--- config.mk ---
export PLATFORM = asap7
export DESIGN_NAME = sm_seq_multiplier
export DESIGN_NICKNAME = d
export VERILOG_FILES = /design/src/rtl/sm_seq_multiplier.sv
export SDC_FILE = /design/constraint.sdc
export NUM_CORES = 1
export LEC_CHECK = 0
export BUFFER_PORTS_ARGS = -buffer_cell BUFx2_ASAP7_75t_R
export CAP_MARGIN = 5
export CORE_ASPECT_RATIO = 0.9
export CORE_MARGIN = 0.5
export CORE_UTILIZATION = 50
export CORNER = TC
export CTS_CLUSTER_SIZE = 8
export DETAILED_ROUTE_END_ITERATION = 16
export PLACE_DENSITY = 0.71
export SYNTH_ARGS = -nofsm -noshare
export SYNTH_HDL_FRONTEND = slang
export SYNTH_SLANG_ARGS = --single-unit
--- constraint.sdc ---
# times in ps, capacitances in fF
create_clock -name clk -period 1640 [get_ports clk]
set_input_delay 328 -clock clk [delete_from_list [all_inputs] [get_ports clk]]
set_output_delay 328 -clock clk [all_outputs]
set_load 3 [all_outputs]
--- src/rtl/sm_seq_multiplier.sv ---
`default_nettype none
// ============================================================================
// Module   : sm_seq_multiplier
// Brief    : Iterative sign-magnitude multiplier with valid/ready handshakes.
//            Each BUSY cycle multiplies |a| by DIGIT bits of |b| and adds the
//            shifted partial product into the accumulator.
// Options  : SM_MUL_NEG_ZERO_CLR_EN - when defined, a zero product is always
//            reported as +0; otherwise the sign is a^b even for a zero result.
// Revision : 1.0 - initial release
// ============================================================================
module sm_seq_multiplier #(
  parameter int WIDTH = 8,
  parameter int DIGIT = 4
) (
  input  logic               clk,
  input  logic               rst,
  input  logic               in_valid,
  output logic               in_ready,
  input  logic [WIDTH-1:0]   a,
  input  logic [WIDTH-1:0]   b,
  output logic               out_valid,
  input  logic               out_ready,
  output logic [2*WIDTH-1:0] out,
  output logic               busy
);

  localparam int c_MW    = WIDTH - 1;                  // magnitude width
  localparam int c_NITER = (c_MW + DIGIT - 1) / DIGIT; // iterations per product
  localparam int c_BW    = c_NITER * DIGIT;            // padded |b| width
  localparam int c_ACCW  = 2 * WIDTH - 2;              // product magnitude width
  localparam int c_CW    = (c_NITER > 1) ? $clog2(c_NITER) : 1;

  typedef enum logic [1:0] {
    S_IDLE = 2'd0,
    S_BUSY = 2'd1,
    S_DONE = 2'd2
  } state_t;

  state_t            r_state;
  state_t            w_state_next;
  logic [c_MW-1:0]   r_a;
  logic [c_BW-1:0]   r_b;
  logic              r_sign;
  logic [c_ACCW-1:0] r_acc;
  logic [c_CW-1:0]   r_cnt;
  logic              w_load;
  logic              w_step;
  logic              w_last;
  logic              w_sign;
  logic [c_ACCW-1:0] w_pp;

  // The shifted partial product never exceeds the final magnitude, so
  // computing it modulo 2^c_ACCW loses nothing.
  assign w_pp   = (c_ACCW'(r_a) * c_ACCW'(r_b[DIGIT-1:0])) << (32'(r_cnt) * DIGIT);
  assign w_last = (r_cnt == c_CW'(c_NITER - 1));

`ifdef SM_MUL_NEG_ZERO_CLR_EN
  assign w_sign = r_sign & (r_acc != '0);
`else
  assign w_sign = r_sign;
`endif

  // State register and operand/accumulator datapath.
  always_ff @(posedge clk) begin
    if (rst) begin
      r_state <= S_IDLE;
      r_a     <= '0;
      r_b     <= '0;
      r_sign  <= 1'b0;
      r_acc   <= '0;
      r_cnt   <= '0;
    end else begin
      r_state <= w_state_next;
      if (w_load) begin
        r_a    <= a[WIDTH-2:0];
        r_b    <= c_BW'(b[WIDTH-2:0]);
        r_sign <= a[WIDTH-1] ^ b[WIDTH-1];
        r_acc  <= '0;
        r_cnt  <= '0;
      end else if (w_step) begin
        r_acc <= r_acc + w_pp;
        r_b   <= r_b >> DIGIT;
        r_cnt <= r_cnt + c_CW'(1);
      end
    end
  end

  // Next-state decode and handshake outputs.
  always_comb begin
    w_state_next = r_state;
    w_load       = 1'b0;
    w_step       = 1'b0;
    in_ready     = 1'b0;
    out_valid    = 1'b0;
    busy         = 1'b0;
    out          = '0;
    case (r_state)
      S_IDLE: begin
        in_ready = 1'b1;
        if (in_valid) begin
          w_load       = 1'b1;
          w_state_next = S_BUSY;
        end
      end
      S_BUSY: begin
        busy   = 1'b1;
        w_step = 1'b1;
        if (w_last) w_state_next = S_DONE;
      end
      S_DONE: begin
        out_valid = 1'b1;
        out       = {w_sign, 1'b0, r_acc};
        if (out_ready) w_state_next = S_IDLE;
      end
      default: w_state_next = S_IDLE;
    endcase
  end

endmodule
`default_nettype wire
# == Yosys cells after proc, flatten, opt, wreduce, memory -nomap -nowiden ==
# Cells that the tools add are included.
# totals
regBits,32
output_inout_bits,19
inputBits,20
elab_cells,32
# op_classes
shift,1
bitwise,1
mux,12
eq_ne,5
mul,1
reduce_logical,4
n_addsub,2
# ops
cell,count
$mux 16,1
$add 14x14->14,1
$mux 7,2
$shl 11x3->14,1
$mul 7x4->11,1
$mux 2,3
$ne 2x2->1 const B,3
$pmux 2 s3,1
$mux 1,5
$reduce_and 3->1,1
$eq 2x1->1 const B,1
$eq 2x2->1 const B,1
$logic_not 2->1,1
$reduce_bool 2->1,1
$reduce_or 2->1,1
$add 1x1->1 const B,1
$xor 1x1->1,1

# == Longest topological paths before layout ==
# Gate-level depths: netlist of run 1.
# logic_depth
depth_word,4
ltp_mapped,23
ltp_nobuf,21

# == Least setup slack after synthesis of run 1 ==
# Ideal clock, no wire load.
# synth_path
path_kind,register -> register
from,register r_b[2]
to,register r_acc[13]
n_path_buf,2
setup_slack_ps,911.4
required_time_ps,1619.4
stages_incl_launch_ff,24
period_less_slack_ps,728.6
setup_time_ps,20.6
arrival_ps,708.0
cell_sequence,DFFHQNx1 BUFx6f BUFx3 NOR2x1 FAx1 INVx1 FAx1 INVx1 FAx1 INVx1 FAx1 OAI21x1 FAx1 INVx1 AOI211x1 NOR3x1 AO31x2 AO31x2 AO31x2 AO21x1 AO221x1 AOI211x1 OR5x1 NAND2x2
# synth_between
elab_chain_cells,3
# synth_rtl
item,line,source
"start, declared",42,logic [c_BW-1:0] r_b;
"start signal, assigned",76,r_b <= c_BW'(b[WIDTH-2:0]);
"start signal, assigned",82,r_b <= r_b >> DIGIT;
$mul 7x4->11,54,assign w_pp = (c_ACCW'(r_a) * c_ACCW'(r_b[DIGIT-1:0])) << (32'(r_cnt) * DIGIT);
$shl 11x3->14,54,
$add 14x14->14,81,r_acc <= r_acc + w_pp;
"end signal, assigned",81,
"end, declared",44,logic [c_ACCW-1:0] r_acc;
# Every way passes these cells.
# A chain may end at the register's enable or synchronous reset.

# == Worst setup path in the final report of run 1 ==
# Same ends and word-level chain as after synthesis.

==> flow_metrics.env, run 1 <==
export IMPL_status="finished clean"
export IMPL_detail_route_antenna_nets=0
export IMPL_critPathMaxStageDelay_ps=121
export IMPL_start_kind="flip-flop"
export IMPL_fin_crit_sh=0.4898
export IMPL_via_per_inst=6.798
export IMPL_synth_top_flop_cell="DFFHQNx1"
export IMPL_fin_setup_tns_ps=0
export IMPL_fin_skew_ps=5.322
export IMPL_wl_um=799
export IMPL_crit_path_cell_trace="NOR2x1 -> FAx1 -> INVx1 -> FAx1 -> INVx1 -> FAx1 -> INVx1 -> FAx1 -> OAI21x1 -> FAx1 -> INVx1 -> AOI211x1 -> NOR3x1 -> AO31x2 -> AO31x2 -> AO31x2 -> AO21x1 -> AO221x1 -> AOI211x1 -> OR5x1 -> NAND2x2"
export IMPL_cp_common_cell="FAx1"
export IMPL_rsz0062_at_grt="false"
export IMPL_p_seq_frac=0.418
export IMPL_synth_warnings=1
export IMPL_fmax_mhz=1245
export IMPL_finalMaxSlewViolations=0
export IMPL_yosys_area_top_type="DFFHQNx1"
export IMPL_final_nets=434
export IMPL_finalSetupViolCount=0
export IMPL_num_vias=3168
export IMPL_dp_worst_setup_slack_ps=833.0
export IMPL_async_reset_ff_frac=0
export IMPL_die_h_um=10.05
export IMPL_fin_ws_ps=836.8
export IMPL_drive_gt1_frac=0.3900
export IMPL_synth_top_area_share=0.2049
export IMPL_syn_avg_cell_area_sq_um=0.1192
export IMPL_end_kind="flip-flop"
export IMPL_fin_area_sq_um=48.93
export IMPL_pwr_share_clk=0.313
export IMPL_ir_drop_v=0.0005603
export IMPL_worstMarginPinSlew_ps=191.3
export IMPL_cp_arrival_ps=846
export IMPL_wl_m2_um=332
export IMPL_yosysSeqAreaShare=0.2049
export IMPL_routabilityCongestion=0.5408
export IMPL_drt_iter0_markers=49
export IMPL_min_path_type="reg -> reg"
export IMPL_ys_seq_elements=32
export IMPL_diodes=0
export IMPL_clk_latency_ps=55
export IMPL_cts_resized_gates=0
export IMPL_grt_pass1_vias=2980
export IMPL_ctsRootBufferMaster="BUFx2"
export IMPL_path_clk_slew_ps=37
export IMPL_grt_max_degree=25
export IMPL_cts_hold_buffers_added=0
export IMPL_crit_buf_inv=4
export IMPL_m3_length_um=401
export IMPL_dieArea_sq_um=111.2
export IMPL_die_w_um=11.06
export IMPL_firstDrtPassIters=3
export IMPL_p_per_area_mw_per_mm2=1395
export IMPL_synth_area_sq_um=45.55
export IMPL_avgRoutedWirePerCell_um=1.715
export IMPL_grtUsageTotal=0.09106
export IMPL_hold_violations=0
export IMPL_fin_crit_ps=803.2
export IMPL_switching_share=0.3319
export IMPL_start_util=0.5117
export IMPL_cts_max_level=2
export IMPL_syn_to_final_growth_pct=7.426
export IMPL_slew_limit_headroom=0.4023
export IMPL_leakage_nw=45.48
export IMPL_overflow=0
export IMPL_synth_distinct_cells=41
export IMPL_rows=33
export IMPL_netlist_top_cells_area="DFFHQNx1 (20%), FAx1 (6.7%), XNOR2x2 (6.7%), NOR2x1 (6.5%), AND3x1 (5.6%)"
export IMPL_syn_nets=417
export IMPL_dpl_instance_area_sq_um=47.85
export IMPL_clkSinkCount=32
export IMPL_routed_top_layer="M5"
export IMPL_drc=0
export IMPL_p_sw_w=0.00002265
export IMPL_core_sq_um=89.01
export IMPL_grt_pass1_wl_um=1314
export IMPL_ioPinCount=39
export IMPL_cp_max_fo=18
export IMPL_cp_required_ps=1683
export IMPL_cts_buffer_depth=2
export IMPL_m4_length_um=46
export IMPL_cts_setup_buffers=0
export IMPL_slowest_stage="DFFHQNx1"
export IMPL_power_internal_w=0.00004554
export IMPL_path_class="reg -> reg"
export IMPL_cts_inserted_buffers=5
export IMPL_combPwrFrac=0.269
export IMPL_netlist_instances=382
export IMPL_fin_total_pwr_w=0.00006824
export IMPL_post_dp_hpwl_um=614.7
export IMPL_io_buffers=37
export IMPL_cap_violations=0
export IMPL_cp_top_family="adder cells"
export IMPL_cts_tree="built"
-- cell usage in the layout, fill, tap and decap left out, types with 3 or more instances in the layout --
cell | netlist | layout
OAI21x1 | 8 | 8
NAND2x1 | 26 | 26
AO31x2 | 4 | 4
XNOR2x1 | 3 | 3
BUFx2 | 19 | 42
AND2x2 | 23 | 23
XNOR2x2 | 19 | 19
AO21x1 | 10 | 10
DFFHQNx1 | 32 | 32
OR4x1 | 3 | 3
OA21x2 | 10 | 10
XOR2x2 | 3 | 3
NOR2x1 | 34 | 34
AND4x1 | 3 | 3
INVx1 | 43 | 43
MAJx2 | 10 | 10
AND3x1 | 29 | 29
NOR3x1 | 3 | 3
FAx1 | 15 | 15
OA211x2 | 19 | 19
AO221x1 | 3 | 3
OR2x2 | 12 | 12
AO32x1 | 7 | 7
OR3x1 | 15 | 15
-- tightest hold or removal path, cell delays in order, from the launching register on --
cell and delay (ps):
DFFHQNx1 53, INVx1 10, AO32x1 23
-- sequential cells by signal, indices dropped and copies added (netlist names) --
register	flops
r_cnt	1
r_b	7
r_state	2
r_sign	1
r_acc	14
r_a	7
-- metal layers --
| layer | vias up | global-route usage |
|---|---|---|
| M1 | 1278 | - |
| M6 | 0 | 0 |
| M2 | 1739 | 0.2132 |
| M3 | 121 | 0.1859 |
| M4 | 30 | 0.02032 |
| M5 | 0 | 0.02145 |
| M7 | - | 0 |
-- kinds of logic (layout without fill, tap and decap cells) --
group                      count (synthesis)  in the layout  synth area share
AOI/OAI and AO/OA                         74             74            0.2071
and+or+nand+nor                          153            153            0.3063
adders and majority gates                 25             25           0.09603
DFF                                       32             32            0.2049
xor gates and xnor gates                  25             25           0.08899
other                                      1              1         0.0009603
buffers and inverters                     72             90           0.09571
-- per-stage QoR --
stage	hold slack [ps]	instances	utilization
2_1_floorplan	65.54	382	-
3_3_place_gp	66.38	458	0.5376
3_5_place_dp	67.34	458	0.5376
4_1_cts	66.22	466	0.5497
5_1_grt	68.31	466	0.5497
6_report	66.23	466	0.5497
-- synth_stat cells (7+ instances only) --
cell	instances
OAI21x1	8
OA211x2	19
OR2x2	12
OA21x2	10
AO32x1	7
BUFx2	19
NOR2x1	34
AO21x1	10
AND2x2	23
XNOR2x2	19
FAx1	15
DFFHQNx1	32
OR3x1	15
MAJx2	10
INVx1	43
NAND2x1	26
AND3x1	29
-- power groups by stage --
stage | clock network, W | registers [W] | logic [W]
floorplan | 0 | 0.0000269 | 0.0000195
global placement | 0 | 0.0000296 | 0.0000182
detailed placement | 0 | 0.0000296 | 0.0000183
CTS | 0.0000214 | 0.0000285 | 0.0000184
global route | 0.0000220 | 0.0000287 | 0.0000192
finish | 0.0000214 | 0.0000285 | 0.0000183
-- final timing paths --
check,start,endpoint,slack [ps],cells past startpoint
worst max-delay path,r_b[2],r_acc[13],837,21
worst min-delay path,r_b[4],r_b[4],66,2
worst max register to register,r_b[2],r_acc[13],837,21
worst min register to register,r_b[4],r_b[4],66,2
-- layout make-up --
type,instances,area (sq um)
inverter,44,1.954
clock inverter,1,0.07290
tie,1,0.04374
timing repair buffer,38,2.785
sequential,32,9.331
multi-input combinational,277,31.81
fill,491,40.08
clock buffer,7,1.006
tap,66,1.925
(Power assumes the default switching activity.)
==> inputs of run 2 (changes only) <==
clock period = 800 ps   (was 1640 ps; I/O delays follow)
==> flow_metrics.env, run 2 (same netlist as run 1, synthesis figures left out) <==
export IMPL_slew_limit_headroom=0.5228
export IMPL_power_internal_w=0.00009051
export IMPL_cap_violations=0
export IMPL_drc=0
export IMPL_fin_area_sq_um=49.44
export IMPL_finalMaxSlewViolations=0
export IMPL_dpl_instance_area_sq_um=48.46
export IMPL_min_path_type="reg -> reg"
export IMPL_cts_buffer_depth=2
export IMPL_wl_um=793
export IMPL_cts_resized_gates=0
export IMPL_cts_inserted_buffers=5
export IMPL_overflow=0
export IMPL_grt_pass1_wl_um=1303
export IMPL_rr_worst_depth=21
export IMPL_fin_skew_ps=6.112
export IMPL_hold_violations=0
export IMPL_crit_start="r_b[2]"
export IMPL_avgRoutedWirePerCell_um=1.677
export IMPL_reg_top3="r_acc (14), r_a (7), r_b (7)"
export IMPL_routabilityCongestion=0.5376
export IMPL_grt_max_degree=20
export IMPL_p_sw_w=0.00004599
export IMPL_ioPinCount=39
export IMPL_start_kind="flip-flop"
export IMPL_io_buffers=37
export IMPL_die_h_um=10.05
export IMPL_cp_arrival_ps=780
export IMPL_dp_worst_setup_slack_ps=63.26
export IMPL_end_kind="flip-flop"
export IMPL_p_seq_frac=0.409
export IMPL_fmax_mhz=1353
export IMPL_crit_path_cell_trace="NOR2x1 -> FAx1 -> INVx1 -> FAx1 -> INVx1 -> FAx1 -> INVx1 -> FAx1 -> OAI21x1 -> FAx1 -> INVx1 -> AOI211x1 -> NOR3x1 -> AO21x1 -> AO21x1 -> AO31x2 -> AO21x1 -> AO221x1 -> AOI211x1 -> OR5x1 -> NAND2x2"
export IMPL_rows=33
export IMPL_ctsRootBufferMaster="BUFx2"
export IMPL_cts_setup_buffers=0
export IMPL_cp_top_family="adder cells"
export IMPL_finalSetupViolCount=0
export IMPL_cp_required_ps=841
export IMPL_worst_r2r_endpoint="r_acc[13]"
export IMPL_utilization=0.5554
export IMPL_reg2reg_from="r_b[2]"
export IMPL_path_class="reg -> reg"
export IMPL_dieArea_sq_um=111.2
export IMPL_via_per_inst=6.793
export IMPL_switching_share=0.3368
export IMPL_cts_hold_buffers_added=0
export IMPL_fin_crit_sh=0.9237
export IMPL_detail_route_antenna_nets=0
export IMPL_num_vias=3213
export IMPL_path_clk_slew_ps=35
export IMPL_hold_depth=2
export IMPL_pwr_share_clk=0.289
export IMPL_post_dp_hpwl_um=624
export IMPL_ir_drop_v=0.0009594
export IMPL_clkSinkCount=32
export IMPL_die_w_um=11.06
export IMPL_leakage_nw=46.36
export IMPL_fin_crit_ps=738.9
export IMPL_worstMarginPinSlew_ps=152.7
export IMPL_cts_tree="built"
export IMPL_rsz0062_at_grt="false"
export IMPL_diodes=0
export IMPL_crit_cells=21
export IMPL_status="finished clean"
export IMPL_syn_to_final_growth_pct=8.547
export IMPL_fin_setup_tns_ps=0
export IMPL_endpoint="r_acc[13]"
export IMPL_final_cell_mix="INVx1 (43), BUFx2 (43), NOR2x1 (34)"
export IMPL_cp_common_cell="FAx1"
export IMPL_clk_latency_ps=54
export IMPL_grt_pass1_vias=2999
export IMPL_combPwrFrac=0.302
export IMPL_largest_register_ffs=14
export IMPL_slowest_stage="DFFHQNx1"
export IMPL_core_sq_um=89.01
export IMPL_final_nets=441
export IMPL_cts_max_level=2
export IMPL_grtUsageTotal=0.08959
export IMPL_fin_ws_ps=61.07
export IMPL_largest_register="r_acc"
export IMPL_cp_max_fo=6
export IMPL_drive_gt1_frac=0.4005
export IMPL_crit_buf_inv=4
export IMPL_p_per_area_mw_per_mm2=2762
export IMPL_num_fill_cells=492
export IMPL_drt_iter0_markers=74
export IMPL_critPathMaxStageDelay_ps=79
export IMPL_start_util=0.5117
export IMPL_r2r_slack_ps=61
export IMPL_firstDrtPassIters=4
run 2: changes by cell type in the layout (fill, tap and decap cells not counted):
cell	delta
BUFx2	+1
INVx5	+1
BUFx10	-1
BUFx3	+7
INVx3	-1
run 2: worst min path at each step:
stage / endpoint / slack, ps / from
global placement: r_b[4] / 67 / r_b[4]
global route: r_b[4] / 68 / r_b[4]
CTS: r_b[5] / 67 / r_b[5]
floorplan: r_b[4] / 66 / r_b[4]
detailed placement: r_b[5] / 68 / r_b[5]
finish: r_b[5] / 67 / r_b[5]
run 2: stage by stage:
stage,hold WS (ps),total power (W),instances
final,66.71,0.0001365,473
after global routing,67.51,0.0001404,473
after CTS,67.23,0.0001372,473
after detailed placement,68.20,0.00009915,465
after global placement,66.68,0.00009889,465
after floorplan,65.54,0.00009509,382
run 2: cell type report:
type,count,area (sq um),share of cell area
tie cells,1,0.04374,0.0008847
clock buffers,7,0.8748,0.01769
clock inverters,1,0.1021,0.002064
inverters,44,1.954,0.03952
multi-input cells,277,31.81,0.6435
flip-flops and latches,32,9.331,0.1887
repair buffers,45,3.397,0.06871
well taps,66,1.925,0.03893
run 2: power groups by stage:
| stage | Sequential [W] | Combinational [W] | Clock, W |
|---|---|---|---|
| 3_5_place_dp | 0.0000580 | 0.0000411 | 0 |
| 5_1_grt | 0.0000561 | 0.0000431 | 0.0000411 |
| 2_1_floorplan | 0.0000551 | 0.0000400 | 0 |
| 4_1_cts | 0.0000559 | 0.0000414 | 0.0000399 |
| 6_report | 0.0000559 | 0.0000412 | 0.0000395 |
| 3_3_place_gp | 0.0000579 | 0.0000409 | 0 |
run 2: layer usage:
metal  vias to the layer above  wire length, um  global-route usage
M5                           0               16             0.02030
M7                           -                0                   0
M1                        1290                -                   -
M2                        1772              327              0.2056
M6                           0                0                   0
M3                         122              403              0.1882
M4                          29               45             0.01814
run 2: worst min-delay path: cells and delay by family, from the launching register on:
family,cells,cell delay [ps]
buffers and inverters,1,10
AOI/OAI and AO/OA,1,23
DFF,1,53
==> inputs of run 3 (changes only) <==
CELL_PAD_IN_SITES_DETAIL_PLACEMENT = 1   (was not set)
CELL_PAD_IN_SITES_GLOBAL_PLACEMENT = 1   (was not set)
CORE_UTILIZATION = 47   (was 50)
PLACE_DENSITY = not set   (was 0.71)
PLACE_DENSITY_LB_ADDON = 0.1   (was not set)
==> flow_metrics.env, run 3 (same netlist as run 1, synthesis figures left out) <==
export IMPL_cp_arrival_ps=801
export IMPL_rsz0062_at_grt="false"
export IMPL_die_h_um=10.34
export IMPL_grtUsageTotal=0.09695
export IMPL_start_util=0.4811
export IMPL_dieArea_sq_um=117.6
export IMPL_num_vias=3253
export IMPL_cts_max_level=2
export IMPL_p_sw_w=0.00004648
export IMPL_end_kind="flip-flop"
export IMPL_routabilityCongestion=0.5286
export IMPL_cts_inserted_buffers=5
export IMPL_final_cell_mix="INVx1 (43), BUFx2 (42), NOR2x1 (34)"
export IMPL_grt_pass1_vias=3199
export IMPL_ctsRootBufferMaster="BUFx2"
export IMPL_reg_top3="r_acc (14), r_a (7), r_b (7)"
export IMPL_wl_um=886
export IMPL_critPathMaxStageDelay_ps=83
export IMPL_finalMaxSlewViolations=0
export IMPL_clkSinkCount=32
export IMPL_cts_buffer_depth=2
export IMPL_power_internal_w=0.00009440
export IMPL_p_per_area_mw_per_mm2=2835
export IMPL_drt_iter0_markers=98
export IMPL_cp_max_fo=7
export IMPL_die_w_um=11.38
export IMPL_rows=34
export IMPL_avgRoutedWirePerCell_um=1.861
export IMPL_path_clk_slew_ps=37
export IMPL_syn_to_final_growth_pct=9.123
export IMPL_start_kind="flip-flop"
export IMPL_via_per_inst=6.834
export IMPL_worstMarginPinSlew_ps=155.7
export IMPL_path_class="reg -> reg"
export IMPL_largest_register="r_acc"
export IMPL_cp_common_cell="FAx1"
export IMPL_fin_crit_sh=0.9485
export IMPL_final_nets=442
export IMPL_status="finished clean"
export IMPL_crit_path_cell_trace="NOR2x1 -> FAx1 -> INVx1 -> FAx1 -> INVx1 -> FAx1 -> INVx1 -> FAx1 -> OAI21x1 -> FAx1 -> INVx1 -> AOI211x1 -> NOR3x1 -> AO31x2 -> AO31x2 -> AO31x2 -> AO21x1 -> AO221x1 -> AOI211x1 -> OR5x1 -> NAND2x2"
export IMPL_cts_tree="built"
export IMPL_grt_pass1_wl_um=1474
export IMPL_drc=0
export IMPL_diodes=0
export IMPL_cp_required_ps=842
export IMPL_pwr_share_clk=0.307
export IMPL_grt_max_degree=22
export IMPL_min_path_type="reg -> reg"
export IMPL_detail_route_antenna_nets=0
export IMPL_fin_setup_tns_ps=0
export IMPL_largest_register_ffs=14
export IMPL_leakage_nw=46.74
export IMPL_fin_crit_ps=758.8
export IMPL_ioPinCount=39
export IMPL_fmax_mhz=1318
export IMPL_fin_skew_ps=5.714
export IMPL_ir_drop_v=0.0007690
export IMPL_combPwrFrac=0.300
export IMPL_overflow=0
export IMPL_switching_share=0.3298
export IMPL_finalSetupViolCount=0
export IMPL_slowest_stage="DFFHQNx1"
export IMPL_post_dp_hpwl_um=679.1
export IMPL_drive_gt1_frac=0.4044
export IMPL_cap_violations=0
export IMPL_cts_hold_buffers_added=0
export IMPL_clk_latency_ps=54
export IMPL_hold_violations=0
export IMPL_final_common_cell="INVx1"
export IMPL_firstDrtPassIters=4
export IMPL_p_seq_frac=0.393
export IMPL_slew_limit_headroom=0.5133
export IMPL_core_sq_um=94.68
export IMPL_io_buffers=37
export IMPL_utilization=0.5249
## run 3: area by class of cell
| type | count | area (sq um) |
|---|---|---|
| Tap cell | 68 | 1.983 |
| Clock inverter | 1 | 0.07290 |
| Clock buffer | 7 | 1.006 |
| Tie cell | 1 | 0.04374 |
| Multi-Input combinational cell | 277 | 31.81 |
| Inverter | 44 | 1.954 |
| Sequential cell | 32 | 9.346 |
| Fill cell | 707 | 44.98 |
| Timing Repair Buffer | 46 | 3.485 |
## run 3: power by group through the flow
stage                     Combinational, W  Sequential, W  Clock [W]
after floorplan                  0.0000400      0.0000551          0
after global placement           0.0000421      0.0000574          0
after detailed placement         0.0000422      0.0000575          0
after CTS                        0.0000426      0.0000554  0.0000435
after global routing             0.0000446      0.0000557  0.0000448
final                            0.0000423      0.0000553  0.0000433
## run 3: timing repair
| action | CTS | global route |
|---|---|---|
| resized for setup | 0 | 1 |
| setup endpoints to repair | 0 | 1 |
| setup buffers | 0 | 0 |
| hold endpoints to repair | 0 | 0 |
## run 3: per-layer routing
metal / vias to the layer above / track usage / wire [um]
M7: - / 0 / 0
M6: 0 / 0 / 0
M5: 0 / 0.02204 / 20
M4: 26 / 0.01909 / 30
M3: 95 / 0.1952 / 452
M2: 1840 / 0.2342 / 382
M1: 1292 / - / -
## run 3: worst max-delay path, delay by kind of cell, from the launching register on
kind,cells,cell delay (ps)
flops,1,83
buf+inv,4,92
compound gates,8,212
simple gates,4,120
fa+ha+maj,5,236
## run 3: path summary, 6_finish.rpt
path	endpoint	from	slack, ps	depth (start not counted)
setup / recovery	r_acc[13]	r_a[2]	41	21
hold reg to reg	r_b[5]	r_b[5]	65	2
hold / removal	r_b[5]	r_b[5]	65	2
setup reg to reg	r_acc[13]	r_a[2]	41	21
## run 3: per-stage QoR
| stage | power, W | instances | instance area, sq um | setup WS (ps) | hold slack, ps |
|---|---|---|---|---|---|
| 2_1_floorplan | 0.00009509 | 382 | 45.55 | 71.44 | 65.54 |
| 3_3_place_gp | 0.00009943 | 468 | 48.61 | 72.20 | 66.52 |
| 3_5_place_dp | 0.00009969 | 468 | 48.61 | 53.81 | 66.93 |
| 4_1_cts | 0.0001414 | 476 | 49.69 | 38.28 | 65.89 |
| 5_1_grt | 0.0001451 | 476 | 49.70 | 1.849 | 69.34 |
| 6_report | 0.0001409 | 476 | 49.70 | 41.19 | 65.39 |
